===== config.mk =====
export PLATFORM = ihp-sg13g2
export DESIGN_NAME = eu_result_buffer
export DESIGN_NICKNAME = d
export VERILOG_FILES = /design/src/rtl/eu_result_buffer.sv
export SDC_FILE = /design/constraint.sdc
export NUM_CORES = 1
export LEC_CHECK = 0
export ABC_AREA = 1
export BUFFER_PORTS_ARGS = -buffer_cell sg13g2_buf_2
export CAP_MARGIN = 20
export CORE_UTILIZATION = 30
export DETAILED_ROUTE_END_ITERATION = 16
export GPL_TIMING_DRIVEN = 0
export MAX_ROUTING_LAYER = Metal4
export PLACE_DENSITY = 0.5
export SKIP_CTS_REPAIR_TIMING = 1
export SLEW_MARGIN = 0
export SYNTH_ARGS = -nofsm -noshare
export SYNTH_HDL_FRONTEND = slang
export SYNTH_SLANG_ARGS = --single-unit

===== constraint.sdc =====
create_clock -name clk -period 2.5 [get_ports clk]
set_input_delay 0.125 -clock clk [delete_from_list [all_inputs] [get_ports clk]]
set_output_delay 0.125 -clock clk [all_outputs]
set_load 0.03 [all_outputs]

===== src/rtl/eu_result_buffer.sv =====
// Result store for one exec unit: tagged ALU results served to op0/op1/foreign lookups.
// Ports: res_* write handshake, op0/op1/fop lookups (req/uid -> data/success), occupancy_o.
module eu_result_buffer #(
  parameter int EU_IDX = 0,
  parameter int DEPTH  = 8,
  parameter int UID_W  = 4,
  parameter int DATA_W = 32
) (
  input  logic                       clk,
  input  logic                       reset_n,
  input  logic                       flush_i,
  input  logic                       res_valid_i,
  output logic                       res_ready_o,
  input  logic [UID_W-1:0]           res_uid_i,
  input  logic [DATA_W-1:0]          res_data_i,
  input  logic [1:0]                 res_nreads_i,
  input  logic                       op0_req_i,
  input  logic [UID_W-1:0]           op0_uid_i,
  output logic [DATA_W-1:0]          op0_data_o,
  output logic                       op0_success_o,
  input  logic                       op1_req_i,
  input  logic [UID_W-1:0]           op1_uid_i,
  output logic [DATA_W-1:0]          op1_data_o,
  output logic                       op1_success_o,
  input  logic                       fop_req_i,
  input  logic [UID_W-1:0]           fop_uid_i,
  output logic [DATA_W-1:0]          fop_data_o,
  output logic                       fop_success_o,
  output logic [$clog2(DEPTH):0]     occupancy_o
);

  localparam int IW = $clog2(DEPTH);
  localparam int CW = IW + 1;
  // A malformed configuration never accepts results.
  localparam bit CFG_OK = (EU_IDX >= 0) && (DEPTH >= 2);

  logic              valid_q [DEPTH];
  logic              valid_d [DEPTH];
  logic [UID_W-1:0]  uid_q   [DEPTH];
  logic [UID_W-1:0]  uid_d   [DEPTH];
  logic [DATA_W-1:0] data_q  [DEPTH];
  logic [DATA_W-1:0] data_d  [DEPTH];
  logic [1:0]        cnt_q   [DEPTH];
  logic [1:0]        cnt_d   [DEPTH];

  logic [DEPTH-1:0] hit0;
  logic [DEPTH-1:0] hit1;
  logic [DEPTH-1:0] hitf;
  logic [DEPTH-1:0] wmatch;
  logic             any_match;
  logic             found;
  logic [IW-1:0]    alloc_idx;
  logic [CW-1:0]    occ;
  logic             accept;

  always_comb begin
    hit0          = '0;
    hit1          = '0;
    hitf          = '0;
    wmatch        = '0;
    op0_data_o    = '0;
    op1_data_o    = '0;
    fop_data_o    = '0;
    occ           = '0;
    found         = 1'b0;
    alloc_idx     = '0;
    for (int i = 0; i < DEPTH; i++) begin
      hit0[i]   = op0_req_i & valid_q[i] & (uid_q[i] == op0_uid_i);
      hit1[i]   = op1_req_i & valid_q[i] & (uid_q[i] == op1_uid_i);
      hitf[i]   = fop_req_i & valid_q[i] & (uid_q[i] == fop_uid_i);
      wmatch[i] = valid_q[i] & (uid_q[i] == res_uid_i);
      // uids are unique among valid entries, so OR-ing is a one-hot mux
      if (hit0[i]) op0_data_o = op0_data_o | data_q[i];
      if (hit1[i]) op1_data_o = op1_data_o | data_q[i];
      if (hitf[i]) fop_data_o = fop_data_o | data_q[i];
      occ = occ + {{(CW-1){1'b0}}, valid_q[i]};
      if (!valid_q[i] && !found) begin
        found     = 1'b1;
        alloc_idx = IW'(i);
      end
    end
    op0_success_o = |hit0;
    op1_success_o = |hit1;
    fop_success_o = |hitf;
    any_match     = |wmatch;
    occupancy_o   = occ;
    res_ready_o   = CFG_OK && ((occ != CW'(DEPTH)) || any_match);
    accept        = res_valid_i & res_ready_o & ~flush_i;
  end

  always_comb begin
    logic [1:0] nh;
    nh = '0;
    for (int i = 0; i < DEPTH; i++) begin
      valid_d[i] = valid_q[i];
      uid_d[i]   = uid_q[i];
      data_d[i]  = data_q[i];
      cnt_d[i]   = cnt_q[i];
      nh = {1'b0, hit0[i]} + {1'b0, hit1[i]} + {1'b0, hitf[i]};
      if (nh != 2'd0) begin
        if (cnt_q[i] > nh) begin
          cnt_d[i] = cnt_q[i] - nh;
        end else begin
          cnt_d[i]   = 2'd0;
          valid_d[i] = 1'b0;
        end
      end
      // in-place rewrite wins over this cycle's reads of the old value
      if (accept && wmatch[i]) begin
        valid_d[i] = (res_nreads_i != 2'd0);
        data_d[i]  = res_data_i;
        cnt_d[i]   = res_nreads_i;
      end
      if (accept && !any_match && found &&
          (alloc_idx == IW'(i)) && (res_nreads_i != 2'd0)) begin
        valid_d[i] = 1'b1;
        uid_d[i]   = res_uid_i;
        data_d[i]  = res_data_i;
        cnt_d[i]   = res_nreads_i;
      end
      if (flush_i) valid_d[i] = 1'b0;
    end
  end

  always_ff @(posedge clk or negedge reset_n) begin
    if (!reset_n) begin
      for (int i = 0; i < DEPTH; i++) begin
        valid_q[i] <= 1'b0;
        uid_q[i]   <= '0;
        data_q[i]  <= '0;
        cnt_q[i]   <= '0;
      end
    end else begin
      for (int i = 0; i < DEPTH; i++) begin
        valid_q[i] <= valid_d[i];
        uid_q[i]   <= uid_d[i];
        data_q[i]  <= data_d[i];
        cnt_q[i]   <= cnt_d[i];
      end
    end
  end

endmodule


==> results of run 1 <==
## sequential cells by signal, summed over array words and instances, names as in the netlist
| register | flops |
|---|---|
| cnt_q | 16 |
| uid_q | 32 |
| data_q | 256 |
| valid_q | 8 |
## power breakdown
| part | switching [mW] | internal (mW) | total [mW] |
|---|---|---|---|
| Sequential | 0.386 | 7.29 | 7.67 |
| Clock | 1.65 | 2.85 | 4.51 |
| Combinational | 0.688 | 0.490 | 1.18 |
## layout by cell type (no fill, tap or decap), types with 29 or more instances in the layout
| cell type | n |
|---|---|
| nor4_1 | 33 |
| buf_2 | 203 |
| xor2_1 | 46 |
| nor2_1 | 118 |
| mux2_1 | 31 |
| buf_1 | 240 |
| inv_1 | 236 |
| nand3_1 | 127 |
| a22oi_1 | 369 |
| nand2_1 | 406 |
| o21ai_1 | 236 |
| nand4_1 | 93 |
| a21oi_1 | 29 |
| buf_8 | 63 |
| nand2_2 | 103 |
| dfrbpq_1 | 308 |
| buf_4 | 78 |
| buf_16 | 132 |
## layer usage
metal   part of all wire  wire (um)  global-route usage  up-vias
Metal4              0.13      20700              0.0207        0
Metal3              0.46      73100               0.223     2272
Metal1                 -          -                   -     9800
Metal5                 0          0                   -        -
Metal2              0.41      64200               0.299    11300
## kinds of logic (layout without fill, tap and decap cells)
kind of cell,count (synthesis),count (layout)
simple gates,929,929
flops,312,312
buf+inv,509,975
xor+xnor,60,60
mux,31,31
compound gates,655,655
## worst max path at each step
| stage | slack (ns) | cells past startpoint | to | start |
|---|---|---|---|---|
| 2_1_floorplan | 0.18 | 20 | valid_q[7] | valid_q[0] |
| 3_3_place_gp | -2.00 | 1 | uid_q[25] | reset_n |
| 3_5_place_dp | -1.10 | 20 | data_q[82] | res_uid_i[2] |
| 4_1_cts | -1.09 | 13 | op1_data_o[31] | uid_q[31] |
| 5_1_grt | -0.16 | 23 | data_q[191] | valid_q[0] |
| 6_report | 0.008 | 25 | data_q[167] | valid_q[0] |
## worst min-delay path, stage by stage
cell and delay [ns]:
buf_4 0.10, nand2_2 0.05, o21ai_1 0.03
## cell type report
class                   count  area, um2
fillers                  7538      74100
multi-input cells        1675      16100
flip-flops and latches    312      15300
repair buffers            430       6160
plain buffers             239       3840
clock buffers              49       2220
inverters                 257       1460
==> qor.yml, run 1 <==
setup_tns_ns: 0
portBuffers: 110
crit_slowest_cell: "dfrbpq_2"
holdCritStartpoint: "res_nreads_i[0]"
cpPeakStageDelay_ns: 0.22
drt-total-wl_um: 158000
clk_latency_ns: 0.29
synth_comb_area_leader: "simple AND/OR/NAND/NOR gates"
synth-compound-area-share: 0.186
holdPathStages: 3
synth_area_leader_cell: "dfrbpq_1"
vias_per_cell: 7.89
cts_inserted_buffers: 48
drc_errors: 0
syn_area_mm2: 0.0361
antennaDiodeCount: 0
crit_required_ns: 2.66
rows: 91
pre_cts_ws_ns: -1.10
r2r-end: "data_q[167]"
synth_xor_area_frac: 0.0241
fp.dieH_um: 382
path_buf_inv: 10
fmax_mhz: 401
ys_warn_count: 1
grt_pass1_wl_um: 210000
hold_path_end: "cnt_q[14]"
first_pass_iters: 8
hold_viol: 0
grt_remaining_overflow: 0
synth.most_common_cell: "nand2_1"
cts_tree: "done"
yosysSeqAreaShare: 0.423
ios: 161
nets: 3020
crit_type: "flip-flop to flip-flop"
syn-num-nets: 2553
rsz0062_at_grt: "yes"
cpMostUsedCell: "buf_16"
ctsLongestPathBuffers: 3
finalWeightedCongestion: 0.692
min_period_ns: 2.49
setup_viol: 0
syn_area_per_cell_um2: 14.5
syn2layout_area_growth_pct: 24.7
cts-root-buf: "buf_16"
cp_top_family: "simple AND/OR/NAND/NOR gates"
timing.hold.ws_ns: 0.0584
worst_slew_pin_slew_ns: 0.460
num_vias: 23400
final_area_mm2: 0.0451
die_w_um: 382
detail_route.wl_per_cell_um: 53.4
taps: 0
core_area_mm2: 0.119
place_inst: 2826
dpl_cell_area_mm2: 0.0387
grtUsageTotal: 0.184
timing.final.ws_setup_ns: 0.00752
drtIter0Drc: 3013
max-slew-margin-rel: 0.816
syn_inst: 2496
reg2reg_depth: 25
drt.antenna.violating_nets: 0
antenna_found_initial: 0
r2r_start: "valid_q[0]"
status: "complete, no violations"
ys.flop_type: "dfrbpq_1"
hp-class: "input port to flip-flop"
drv_fanout: 0
crit_arrival_ns: 2.65
drive_gt1_frac: 0.206
final_cells: 2962
max_cap_violations: 0
finalCritPeriodShare: 0.997
ys_types: 31
ys_top_cells_by_area: "dfrbpq_1, a22oi_1, nand2_1, o21ai_1, inv_1"
total_power_mw: 13.4
h-tree-depth: 3
dpl.hpwl_um: 122000
crit_path_end_kind: "flip-flop"
synth-simple-area-share: 0.210
synth_top_area_frac: 0.423
reg2reg_slack_ns: 0.008
grt_pass1_vias: 21500
ir_worst_vdd_v: 0.00828
synth_seq_cells: 312
die-area_mm2: 0.146
fin_util: 0.378
p_leak_nw: 5010
clk_pin_slew_worst_paths_ns: 0.02
startpoint_type: "flip-flop"
slew_violations: 0
synth.mux.area_fraction: 0.0156
p_per_area_mw_per_mm2: 297
cts.sinks: 312
start_util: 0.303
synth_commonest_cells: "nand2_1, a22oi_1, dfrbpq_1, inv_1, o21ai_1"
fin_skew_ns: 0.0130
cp_max_fo: 8
grt_max_degree: 9
Power figures use the tool's default switching activity.
==> run 2: changes to the inputs <==
--- a/config.mk
+++ b/config.mk
@@ -8,6 +8,7 @@
 export ABC_AREA = 1
 export BUFFER_PORTS_ARGS = -buffer_cell sg13g2_buf_2
 export CAP_MARGIN = 20
+export CORE_ASPECT_RATIO = 0.75
 export CORE_UTILIZATION = 30
 export DETAILED_ROUTE_END_ITERATION = 16
 export GPL_TIMING_DRIVEN = 0
==> run 2 against run 1 <==
Against the previous run: the flow now finishes with violations (negative setup slack); via count shrank 0.87%; critical path depth shrank 1; maximum frequency shrank 4.1%; cell area grew 2.4%; flip-flop and latch count is the same; final cell count grew 0.20%.
==> qor.yml, run 2 (synthesized netlist as in run 1, its figures left out) <==
die_w_um: 436  # was 382 um
cts-root-buf: "buf_16"  # unchanged
crit_arrival_ns: 2.76  # was 2.65 ns
rows: 79  # was 91
fp.dieH_um: 336  # was 382 um
grt_pass1_vias: 21200  # was 21500
nets: 3026  # was 3020
grt_pass1_wl_um: 209000  # was 210000 um
die-area_mm2: 0.146  # about the same
hp-class: "input port to flip-flop"  # unchanged
num_vias: 23200  # was 23400
crit_type: "flip-flop to flip-flop"  # unchanged
setup_viol: 159  # was 0
final_area_mm2: 0.0461  # was 0.0451 mm2
crit_path_end_kind: "flip-flop"  # unchanged
drc_errors: 0  # unchanged
top_regs: "data_q x256, uid_q x32, cnt_q x16"  # unchanged
violations: "negative setup slack"
drtIter0Drc: 2847  # was 3013
fmax_mhz: 385  # was 401 MHz
startpoint_type: "flip-flop"  # unchanged
detail_route.wl_per_cell_um: 53.1  # was 53.4 um
largest_reg_flops: 256  # unchanged
portBuffers: 110  # unchanged
slew_violations: 0  # unchanged
ir_worst_vdd_v: 0.00723  # was 0.00828 V
hold_viol: 0  # unchanged
cts.sinks: 312  # unchanged
drv_fanout: 0  # unchanged
rsz0062_at_grt: "yes"  # unchanged
ios: 161  # unchanged
taps: 0  # unchanged
crit_required_ns: 2.66  # about the same
clk_pin_slew_worst_paths_ns: 0.03  # was 0.02 ns
max_cap_violations: 0  # unchanged
total_power_mw: 13.4  # about the same
ctsLongestPathBuffers: 3  # unchanged
max-slew-margin-rel: 0.819  # was 0.816
core_area_mm2: 0.120  # was 0.119 mm2
dpl_cell_area_mm2: 0.0387  # about the same
clk_latency_ns: 0.29  # about the same
antenna_found_initial: 0  # unchanged
grt_remaining_overflow: 0  # unchanged
finalCritPeriodShare: 1.04  # was 0.997
syn2layout_area_growth_pct: 27.7  # was 24.7%
setup_tns_ns: -8.56  # was 0 ns
finalWeightedCongestion: 0.760  # was 0.692
cts_inserted_buffers: 48  # unchanged
min_period_ns: 2.60  # was 2.49 ns
grtUsageTotal: 0.185  # was 0.184
drive_gt1_frac: 0.238  # was 0.206
drt.antenna.violating_nets: 0  # unchanged
vias_per_cell: 7.80  # was 7.89
final_cell_mix: "a22oi_1, nand2_1, dfrbpq_1, o21ai_1, buf_1"  # was nand2_1, a22oi_1, dfrbpq_1, buf_1
fillers: 7470  # was 7538
p_per_area_mw_per_mm2: 291  # was 297 mW/mm2
p_leak_nw: 4980  # was 5010 nW
drt-total-wl_um: 158000  # about the same
cts_tree: "done"  # unchanged
dpl.hpwl_um: 121000  # was 122000 um
top_register: "data_q"  # unchanged
first_pass_iters: 5  # was 8
worst_slew_pin_slew_ns: 0.453  # was 0.460 ns
status: "complete, but fails checks"  # was complete, no violations
antennaDiodeCount: 0  # unchanged
fin_skew_ns: 0.0132  # was 0.0130 ns
h-tree-depth: 3  # unchanged
timing.final.ws_setup_ns: -0.0991  # was 0.00752 ns
cp_max_fo: 8  # unchanged
final_common_cell: "a22oi_1"  # was nand2_1
fin_util: 0.386  # was 0.378
grt_max_degree: 9  # unchanged
start_util: 0.302  # was 0.303
==> run 2: cell types whose count changed in the layout (fill, tap and decap cells not counted), moves of 3 or more <==
cell     delta
buf_1       -9
buf_16     +21
buf_2      +12
buf_4      -26
buf_8       +8
inv_1       -7
inv_2      +10
inv_4       -3
nand2_1    -72
nand2_2    +72
==> run 2: path summary, 6_finish.rpt <==
path,start,to,slack (ns),depth (start not counted)
max in group asynchronous,reset_n,data_q[103],1.08,6
min in group asynchronous,reset_n,data_q[94],0.27,2
worst max-delay path,valid_q[0],data_q[14],-0.1,24
worst min register to register,data_q[130],data_q[130],0.33,2
worst min-delay path,res_nreads_i[0],cnt_q[8],0.06,3
worst max register to register,valid_q[0],data_q[14],-0.1,24
==> run 2: where the power goes <==
part / internal, mW / switching (mW)
clock network: 2.85 / 1.67
registers: 7.29 / 0.415
logic: 0.508 / 0.706
==> run 2: layout make-up <==
cell class | count | area [um2] | area share
buffer | 235 | 3730 | 0.0809
clock buffer | 49 | 2220 | 0.0482
sequential | 312 | 15300 | 0.331
multi-input combinational | 1675 | 16400 | 0.355
timing repair buffer | 440 | 7070 | 0.153
inverter | 257 | 1460 | 0.0316
==> run 2: per-stage QoR <==
stage / hold WS, ns / worst slack [ns] / cells
after floorplan: 0.222 / 0.182 / 2496
after detailed placement: 0.314 / -1.33 / 2822
after global routing: 0.00434 / -0.300 / 2968
final: 0.0644 / -0.0991 / 2968
after CTS: -0.0128 / -0.990 / 2871
after global placement: 0.309 / -2.03 / 2606
==> run 2: routing by layer <==
layer   track usage  routed length [um]  up-vias
Metal1            -                   -     9822
Metal2        0.292               64600    11100
Metal5            -                   0        -
Metal4       0.0157               17900        0
Metal3        0.233               75100     2222
==> run 2: critical path: stages, from the launching register on <==
cell and delay, ns:
dfrbpq_2 0.20, buf_8 0.09, xor2_1 0.15, nand2_2 0.07, nand3_1 0.08, nand3_1 0.14
nand3_1 0.09, nand2_1 0.07, nand2_2 0.04, nand3_1 0.14, nor3_2 0.18, nand2_2 0.10
and2_1 0.10, buf_8 0.08, buf_16 0.07, buf_16 0.07, buf_16 0.07, buf_1 0.07
nand2_2 0.08, buf_16 0.10, buf_16 0.07, buf_4 0.10, buf_8 0.10, nand3_1 0.12
nand2_2 0.06
==> run 3: changes to the inputs <==
--- a/config.mk
+++ b/config.mk
@@ -5,7 +5,7 @@
 export SDC_FILE = /design/constraint.sdc
 export NUM_CORES = 1
 export LEC_CHECK = 0
-export ABC_AREA = 1
+export ABC_AREA = 0
 export BUFFER_PORTS_ARGS = -buffer_cell sg13g2_buf_2
 export CAP_MARGIN = 20
 export CORE_ASPECT_RATIO = 0.75
==> run 3 against run 2 <==
Against the previous run: sequential share of layout area rose by 4.8 points; worst setup slack improved by 0.15 ns; worst hold slack got worse by 0.012 ns; combinational power barely moved; the flow now finishes without violations; first-iteration DRC count fell by 8.6%; clock power barely moved; clock skew rose by 0.0029 ns; via count fell by 17%.
==> qor.yml, run 3 <==
fin_skew_ns: 0.0161  # was 0.0132 ns
reg2reg_slack_ns: 0.13  # was -0.1 ns
cp_max_fo: 8  # unchanged
final_common_cell: "a22oi_1"  # unchanged
setup_tns_ns: 0  # was -8.56 ns
drv_fanout: 0  # unchanged
ys_types: 40  # was 31
synth_seq_cells: 312  # unchanged
rows: 77  # was 79
num_vias: 19200  # was 23200
fillers: 7150  # was 7470
drtIter0Drc: 2601  # was 2847
wl_metal4_um: 14000  # was 17900 um
syn_area_mm2: 0.0348  # was 0.0361 mm2
top_regs: "data_q x256, uid_q x32, cnt_q x16"  # unchanged
dpl_cell_area_mm2: 0.0372  # was 0.0387 mm2
crit_required_ns: 2.38  # was 2.66 ns
max_cap_violations: 0  # unchanged
top_register: "data_q"  # unchanged
synth_top_area_frac: 0.440  # was 0.423
hold_path_end: "cnt_q[2]"  # was cnt_q[8]
hold_viol: 0  # unchanged
syn_inst: 1840  # was 2496
cts.sinks: 312  # unchanged
antenna_found_initial: 0  # unchanged
syn-num-nets: 1897  # was 2553
synth_commonest_cells: "a22oi_1, dfrbpq_1, mux2_1, nand4_1, buf_1"  # was nand2_1, a22oi_1, dfrbpq_1, inv_1, o21ai_1
syn_area_per_cell_um2: 18.9  # was 14.5 um2
clk_latency_ns: 0.29  # about the same
holdPathStages: 2  # was 3
grtUsageTotal: 0.168  # was 0.185
register_area_mm2: 0.0153  # about the same
path_buf_inv: 8  # was 10
p_leak_nw: 4930  # was 4980 nW
crit_path_end_kind: "output port"  # was flip-flop
cp_top_family: "buffers and inverters"  # was simple AND/OR/NAND/NOR gates
cts_tree: "done"  # unchanged
holdCritStartpoint: "res_nreads_i[0]"  # unchanged
cp_cell_sequence: "buf_2, buf_4, nand3_1, nor4_2, buf_2, buf_1, buf_4, buf_2, buf_2, a22oi_1, nand4_1, buf_2"  # was buf_8, xor2_1, nand2_2, nand3_1, nand3_1, nand3_1, nand2_1, nand2_2, nand3_1, nor3_2, nand2_2, and2_1, buf_8, buf_16, buf_16, buf_16, buf_1, nand2_2, buf_16, buf_16, buf_4, buf_8, nand3_1, nand2_2
fmax_mhz: 409  # was 385 MHz
syn2layout_area_growth_pct: 16.0  # was 27.7%
fp.dieH_um: 330  # was 336 um
detail_route.wl_per_cell_um: 62.0  # was 53.1 um
cpPeakStageDelay_ns: 0.25  # was 0.20 ns
status: "complete, no violations"  # was complete, but fails checks
r2r-end: "data_q[169]"  # was data_q[14]
drive_gt1_frac: 0.220  # was 0.238
ios: 161  # unchanged
finalWeightedCongestion: 0.684  # was 0.760
largest_reg_flops: 256  # unchanged
start_util: 0.304  # was 0.302
drc_errors: 0  # unchanged
crit_arrival_ns: 2.32  # was 2.76 ns
first_pass_iters: 5  # unchanged
pwr-share-seq: 0.582  # was 0.573
ys.flop_type: "dfrbpq_1"  # unchanged
dpl.hpwl_um: 107000  # was 121000 um
portBuffers: 106  # was 110
taps: 0  # unchanged
ys_warn_count: 1  # unchanged
final_cells: 2211  # was 2968
hp-class: "input port to flip-flop"  # unchanged
core_area_mm2: 0.114  # was 0.120 mm2
pre_cts_ws_ns: -0.363  # was -1.33 ns
cpMostUsedCell: "buf_2"
synth_area_leader_cell: "dfrbpq_1"  # unchanged
r2r_start: "valid_q[1]"  # was valid_q[0]
total_power_mw: 13.6  # was 13.4 mW
grt_pass1_vias: 18300  # was 21200
drt.antenna.violating_nets: 0  # unchanged
ys_top_cells_by_area: "dfrbpq_1, mux2_1, a22oi_1, xor2_1, nand4_1"  # was dfrbpq_1, a22oi_1, nand2_1, o21ai_1, inv_1
wirelength_metal2_um: 56500  # was 64600 um
yosysSeqAreaShare: 0.440  # was 0.423
nets: 2269  # was 3026
swShare: 0.193  # was 0.208
power_switching_mw: 2.62  # was 2.79 mW
crit_slowest_cell: "buf_2"  # was dfrbpq_2
drt-total-wl_um: 137000  # was 158000 um
reg2reg_depth: 13  # was 24
grt_pass1_wl_um: 184000  # was 209000 um
ir_worst_vdd_v: 0.0176  # was 0.00723 V
place_inst: 2148  # was 2822
worst_slew_pin_slew_ns: 0.432  # was 0.453 ns
clk_pin_slew_worst_paths_ns: 0.03  # about the same
min_period_ns: 2.45  # was 2.60 ns
h-tree-depth: 3  # unchanged
slew_violations: 0  # unchanged
p_per_area_mw_per_mm2: 337  # was 291 mW/mm2
die-area_mm2: 0.141  # was 0.146 mm2
grt_max_degree: 9  # unchanged
p_int_mw: 10.9  # was 10.6 mW
p_comb_frac: 0.087  # was 0.090
synth.most_common_cell: "a22oi_1"  # was nand2_1
clkPwrFrac: 0.331  # was 0.337
setup_viol: 0  # was 159
final_area_mm2: 0.0403  # was 0.0461 mm2
vias_per_cell: 8.67  # was 7.80
max-slew-margin-rel: 0.828  # was 0.819
antennaDiodeCount: 0  # unchanged
ctsLongestPathBuffers: 3  # unchanged
startpoint_type: "flip-flop"  # unchanged
cts_inserted_buffers: 48  # unchanged
timing.final.ws_setup_ns: 0.0543  # was -0.0991 ns
finalCritPeriodShare: 0.978  # was 1.04
grt_remaining_overflow: 0  # unchanged
crit_type: "flip-flop to output port"  # was flip-flop to flip-flop
wl_metal3_um: 66500  # was 75100 um
die_w_um: 428  # was 436 um
multi_input_area_mm2: 0.0162  # was 0.0164 mm2
final_cell_mix: "a22oi_1, dfrbpq_1, mux2_1, buf_2, buf_1"  # was a22oi_1, nand2_1, dfrbpq_1, o21ai_1, buf_1
cts-root-buf: "buf_16"  # unchanged
startpoint: "valid_q[0]"  # unchanged
==> run 3: kinds of logic (layout without fill, tap and decap cells) <==
kind of cell           count (synthesis)  in the layout  synth area share
buffers and inverters                276            647            0.0973
multiplexers                         310            310             0.162
AND/OR/NAND/NOR                      352            352             0.103
AO/OA/AOI/OAI                        454            454             0.140
flip-flops                           312            312             0.440
XOR/XNOR                             136            136            0.0568
==> run 3: per-layer routing <==
metal | up-vias | part of all wire | global-route usage
Metal1 | 7914 | - | -
Metal2 | 9459 | 0.41 | 0.265
Metal5 | - | 0 | -
Metal4 | 0 | 0.10 | 0.0133
Metal3 | 1801 | 0.49 | 0.215
==> run 3: final cells by class <==
class                   instances  area share
multi-input cells            1252       0.402
flip-flops and latches        312       0.379
plain buffers                 251      0.0830
repair buffers                323      0.0772
clock buffers                  49      0.0552
inverters                      24     0.00347
==> run 3: worst max-delay path by stage <==
stage / endpoint / cells past startpoint
detailed placement: op1_data_o[3] / 12
floorplan: valid_q[2] / 12
global placement: uid_q[1] / 1
global route: fop_data_o[30] / 12
finish: fop_data_o[28] / 12
CTS: fop_data_o[26] / 11
==> run 3: metrics by stage <==
stage	utilization	hold slack (ns)
after floorplan	-	0.222
after global placement	0.312	0.336
after detailed placement	0.325	0.300
after CTS	0.345	-0.0267
after global routing	0.353	0.00389
final	0.353	0.0522
==> run 3: power groups by stage <==
| stage | combinational [mW] | sequential (mW) | clock (mW) |
|---|---|---|---|
| floorplan | 0.830 | 7.78 | 0 |
| global placement | 1.06 | 7.98 | 0 |
| detailed placement | 1.14 | 7.92 | 0 |
| CTS | 1.15 | 7.87 | 4.45 |
| global route | 1.26 | 7.93 | 4.64 |
| finish | 1.18 | 7.90 | 4.50 |
